File: src/rtl/sel_hold_mux_n.sv
// sel_hold_mux_n: N-channel, WIDTH-bit registered select-and-hold multiplexer.
// The output is held in a flop while no select is asserted. Fixed-priority or
// round-robin arbitration picks the winner. A conflict flag, the winner index
// and an age counter are exported for hazard and debug logic.
module sel_hold_mux_n #(
    parameter int              WIDTH     = 8,
    parameter int              N         = 3,
    parameter int              MODE      = 0,
    parameter logic [WIDTH-1:0] RESET_VAL = '0,
    parameter int              AGE_W     = 4,
    localparam int             IW        = (N > 2) ? $clog2(N) : 1
) (
    input  logic               clk,
    input  logic               rst_n,
    input  logic [N*WIDTH-1:0] data_in,
    input  logic [N-1:0]       sel,
    output logic [WIDTH-1:0]   out,
    output logic               out_valid,
    output logic [IW-1:0]      sel_idx,
    output logic               conflict,
    output logic               hold,
    output logic [AGE_W-1:0]   age
);

    localparam logic [IW-1:0] LAST_IDX = IW'(N - 1);

    logic [IW-1:0]    rr_ptr;
    logic [IW-1:0]    win;
    logic [WIDTH-1:0] win_data;
    logic             any_sel;
    logic             multi_sel;
    logic [IW-1:0]    rr_next;

    // Winner search: lowest index in MODE 0, first asserted from rr_ptr upward in MODE 1.
    always_comb begin
        // NOTE: every variable written here gets a default first, so no path can
        // leave it unassigned and infer a latch.
        win      = '0;
        win_data = data_in[WIDTH-1:0];
        for (int k = N - 1; k >= 0; k--) begin
            int j;
            j = (MODE == 1) ? int'(rr_ptr) + k : k;
            if (j >= N) j = j - N;
            // Scanning from the far end downward lets the nearest hit overwrite the rest.
            if (sel[j]) begin
                win      = IW'(j);
                win_data = data_in[j*WIDTH +: WIDTH];
            end
        end
        any_sel   = |sel;
        // More than one bit set iff clearing the lowest set bit leaves something.
        multi_sel = |(sel & (sel - N'(1)));
        rr_next   = (win == LAST_IDX) ? '0 : win + IW'(1);
    end

    // Output, status and arbitration-pointer registers with synchronous reset.
    always_ff @(posedge clk) begin
        // NOTE: state registers use non-blocking assignments so every flop
        // samples the pre-edge values, independent of statement order.
        if (!rst_n) begin
            out       <= RESET_VAL;
            out_valid <= 1'b0;
            sel_idx   <= '0;
            conflict  <= 1'b0;
            hold      <= 1'b0;
            age       <= '0;
            rr_ptr    <= '0;
        end else if (any_sel) begin
            out       <= win_data;
            out_valid <= 1'b1;
            sel_idx   <= win;
            conflict  <= multi_sel;
            hold      <= 1'b0;
            age       <= '0;
            if (MODE == 1) rr_ptr <= rr_next;
        end else begin
            hold     <= 1'b1;
            conflict <= 1'b0;
            if (age != '1) age <= age + AGE_W'(1);
        end
    end

endmodule

File: config.mk
export PLATFORM = ihp-sg13g2
export DESIGN_NAME = sel_hold_mux_n
export DESIGN_NICKNAME = d
export VERILOG_FILES = /design/src/rtl/sel_hold_mux_n.sv
export SDC_FILE = /design/constraint.sdc
export NUM_CORES = 1
export LEC_CHECK = 0
export BUFFER_PORTS_ARGS = -buffer_cell sg13g2_buf_4
export CAP_MARGIN = 20
export CORE_AREA = 24 24 87 90
export CTS_CLUSTER_SIZE = 4
export DETAILED_ROUTE_END_ITERATION = 8
export DIE_AREA = 0 0 111 114
export GPL_TIMING_DRIVEN = 0
export PLACE_DENSITY = 0.8
export SLEW_MARGIN = 10
export SYNTH_ARGS = -nofsm -noshare
export SYNTH_HDL_FRONTEND = slang
export SYNTH_SLANG_ARGS = --single-unit
File: constraint.sdc
create_clock -name clk -period 1.3 [get_ports clk]
set_input_delay 0.13 -clock clk [delete_from_list [all_inputs] [get_ports clk]]
set_output_delay 0.13 -clock clk [all_outputs]
set_load 0.05 [all_outputs]
== Yosys cells after proc, flatten, opt, wreduce, memory -nomap -nowiden ==
Cells that the tools add are included.
Widths: inputs -> output; s select.

* Register bits: 17
* Input bits: 29
* Output and inout port bits: 17
* Word-level logic and storage cells: 22

* Add/sub/neg operators: 2
* Equality and inequality tests: 1
* Multiplexer cells: 7
* Bitwise operators: 2
* Reduce and logical (&&, ||, !) cells: 4

{| class="wikitable"
|+ Operators by type and width
! kind !! number
|-
| $mux 8 || 3
|-
| $mux 2 || 3
|-
| $reduce_or 3->1 || 2
|-
| $add 4x1->4 const B || 1
|-
| $ne 4x4->1 const B || 1
|-
| $reduce_or 4->1 || 1
|-
| $and 3x3->3 || 1
|-
| $sub 3x1->3 const B || 1
|-
| $reduce_and 2->1 || 1
|-
| $mux 1 || 1
|-
| $not 1->1 || 1
|}

== Depth between registers and ports, before layout ==
* Word-level depth: 3
* Mapped depth: 4
* Depth with buffers taken out: 3

== Worst setup path before layout ==
Ideal clock, no wire load.

* Kind: flip-flop to flip-flop
* Start: register age[1]
* End: register age[2]
* Library setup time: 0.123 ns
* Data arrival time: 0.623 ns
* Data required time: 1.177 ns
* Path slack: 0.553 ns
* Stages on the path, launching flop included: 4
* Path buffers: 0
* Clock period less this slack: 0.747 ns
* Cell sequence: dfrbpq_1 > nand2_1 > nor3_1 > nor3_2

* Longest elaborated chain between the ends: 1
* Elaborated cells on any way between the ends: 2
* Those cells by class: add/sub (1); eq/ne (1)

{| class="wikitable"
|+ Ends and longest elaborated chain
! item !! line !! RTL
|-
| start, declared || 22 || <nowiki>output logic [AGE_W-1:0] age</nowiki>
|-
| start signal, assigned || 79 || <nowiki>if (age != '1) age <= age + AGE_W'(1);</nowiki>
|-
| $add 4x1->4 or $ne 4x4->1 (tied branches) || 79 ||
|}

Several ways; a longest one is shown, not always the timed one.
A chain may end at the register's enable or synchronous reset.

== Worst setup path in the final report ==
* Start: input port sel[2]
* End: register age[1]

* Longest elaborated chain between the ends: 1

{| class="wikitable"
|+ Ends and longest elaborated chain
! item !! line !! RTL
|-
| start, declared || 16 || <nowiki>input logic [N-1:0] sel,</nowiki>
|-
| $reduce_or 4->1 (no source line) || n/a ||
|}

No other way between the ends.

==> impl_metrics.py <==
metrics = {
    "setup_path": {
        "crit_slowest_cell": "or2_2",
        "cp_slowest_stage_delay_ns": 0.20,
        "cp_max_fo": 8,
        "end_kind": "register",
        "crit_chain": "buf_4 -> or2_1 -> buf_4 -> buf_1 -> or2_2 -> nor3_2",
        "r2r_start": "age[1]",
        "start_kind": "input pin",
        "r2r-end": "age[2]",
        "rr_worst_depth": 3,
        "worstPathRequired_ns": 1.36,
        "crit_type": "in -> reg",
        "cp_data_arrival_time_ns": 0.84,
        "worst_path_most_repeated_cell": "buf_4",
        "rrSetupSlack_ns": 0.66,
    },
    "timing": {
        "layout_setup_ws_ns": 0.518,
        "relSlewSlack": 0.918,
        "rsz0062_at_grt": "no",
        "fin_crit_ns": 0.782,
        "finalSetupTns_ns": 0,
        "timing.final.hold_violations": 0,
        "setup_viol": 0,
        "fmaxAchievable_mhz": 1280,
        "post-route-period-util": 0.602,
        "finClkSkew_ns": 0.000666,
        "fanout_violations": 0,
        "final-max-slew-violation-count": 0,
        "worst_pin_slew_ns": 0.207,
    },
    "logic_synthesis": {
        "synth_area_sq_um": 1740,
        "syn_inst": 115,
        "ys_types": 21,
        "ys.flop_type": "dfrbpq_1",
        "avgSynthCellArea_sq_um": 15.1,
        "ys_ff_latch": 17,
        "synth_warnings": 1,
        "synth_area_leaders": "dfrbpq_1 48%, inv_1 6.0%, a221oi_1 5.9%",
        "synth-seq-area-share": 0.480,
        "synth.top_cell.area_share": 0.480,
        "synth_top_cell_by_area": "dfrbpq_1",
        "synth_commonest_cells": "19 x inv_1, 17 x dfrbpq_1, 12 x nor2_1, 10 x nand2_1, 10 x nor3_1",
        "synth_most_common_cell": "inv_1",
    },
    "drt": {
        "drc": 0,
        "wirelength_mm": 4.59,
        "metal4_length_microns": 97,
        "wl_metal3_mm": 2.15,
        "via_per_inst": 5.03,
        "dr.pass1.iters": 5,
        "vias": 956,
        "avgRoutedWirePerCell_microns": 24.1,
        "drtAntennaViolNets": 0,
        "wl_metal2_mm": 2.34,
        "drt_iter0_drc": 91,
    },
    "global_routing": {
        "antenna_found_initial": 0,
        "grt_pass1_vias": 1025,
        "grt-ovfl-total": 0,
        "grt_pass1_wl_mm": 7.19,
        "grt_max_degree": 9,
        "grt_usage": 0.0537,
    },
    "clocking": {
        "htreeDepth": 2,
        "postCtsSetupRepairBufs": 0,
        "cts_sinks": 17,
        "cts_tree": "built",
        "cts_resized": 0,
        "numCtsBuffers": 5,
        "hold_buffers": 0,
        "path_clk_slew_ns": 0.05,
        "insertion_delay_ns": 0.18,
        "root_buffer": "buf_2",
        "clock_path_buffers": 2,
    },
    "layout": {
        "drive_gt1_frac": 0.300,
        "syn_to_final_growth_pct": 50.4,
        "nets": 218,
        "num_antenna_cells": 0,
    },
    "floorplan": {
        "die_w_microns": 111,
        "die_h_microns": 114,
        "core_sq_um": 3800,
        "initial_core_util": 0.457,
        "taps": 0,
        "io_pins": 46,
        "dieArea_sq_um": 12700,
        "std_cell_rows": 16,
    },
    "place": {
        "dpl.hpwl_mm": 3.86,
        "io_buffers": 45,
        "place_ws_ns": 0.335,
        "gp_congestion": 0.564,
    },
    "hold_path": {
        "hold_depth": 3,
        "hold_path_class": "in -> reg",
        "hold_end": "out[0]",
        "hp-start": "data_in[0]",
    },
    "flow_run": {
        "maxCapViolCount": 0,
    },
    "power_and_ir_drop": {
        "peakVddDrop_mv": 2.37,
        "p_leak_nw": 90.0,
        "power_per_cell_area_nw_per_um2": 444,
    },
    "run_status": {
        "status": "complete, no violations",
    },
}
[sequential cells by signal, summed over array words and instances, names as in the netlist]
signal / flops
conflict: 1
sel_idx: 2
age: 4
hold: 1
out_valid: 1
out: 8
[kinds of logic after synthesis]
family	count (synthesis)	synth area share
muxes	1	0.0104
AOI/OAI and AO/OA	21	0.146
other	1	0.00418
buffers and inverters	24	0.0899
and+or+nand+nor	51	0.270
DFF	17	0.480
[metal layers]
| metal | GRT usage | part of all wire | vias up |
|---|---|---|---|
| Metal5 | 0 | 0 | - |
| Metal4 | 0 | 0.021 | 0 |
| Metal3 | 0.0881 | 0.47 | 21 |
| Metal2 | 0.133 | 0.51 | 405 |
| Metal1 | - | - | 530 |
[worst max path at each step]
stage | from | end | slack [ns] | depth (start not counted)
final | sel[2] | age[1] | 0.52 | 6
after global routing | sel[2] | age[1] | 0.48 | 6
after CTS | sel[2] | age[1] | 0.53 | 6
after detailed placement | sel[2] | age[1] | 0.34 | 6
after global placement | sel[2] | age[2] | 0.51 | 5
after floorplan | age[1] | age[2] | 0.55 | 3
[cells in the final DEF, fill, tap and decap left out]
cell type	n
buf_4	47
inv_1	22
dfrbpq_1	17
tiehi	17
nor2_1	12
nand2_1	10
nor3_1	10
buf_1	8
nand3b_1	7
a221oi_1	7
a21o_1	7
buf_2	6
a21oi_1	6
nand2b_1	4
nand3_1	3
nor3_2	2
nor2b_2	1
or2_1	1
or2_2	1
mux2_1	1
o21ai_1	1
[power by group]
part,switching (W),internal (W)
sequential,0.00000910,0.000733
clock,0.000121,0.0000834
combinational,0.000112,0.000102
[layout make-up]
cell class	instances	area [sq um]
plain buffers	5	52.6
tie cells	17	123
multi-input cells	73	740
clock inverters	3	16.3
clock buffers	5	45.4
fillers	205	1190
inverters	19	103
flip-flops and latches	17	833
repair buffers	51	697
[through the flow]
step / instances / instance area (sq um) / power, W / util / hold slack (ns)
2_1_floorplan: 131 / 1850 / 0.000861 / - / 0.233
3_3_place_gp: 176 / 2510 / 0.000958 / 0.659 / 0.301
3_5_place_dp: 182 / 2550 / 0.000968 / 0.670 / 0.312
4_1_cts: 190 / 2610 / 0.00117 / 0.687 / 0.133
5_1_grt: 190 / 2610 / 0.00121 / 0.687 / 0.111
6_report: 190 / 2610 / 0.00116 / 0.687 / 0.136
[worst max-delay path, delay by kind of cell]
kind | cells | cell delay [ns]
buffers and inverters | 3 | 0.31
AND/OR/NAND/NOR | 3 | 0.40
(Power assumes the default switching activity.)
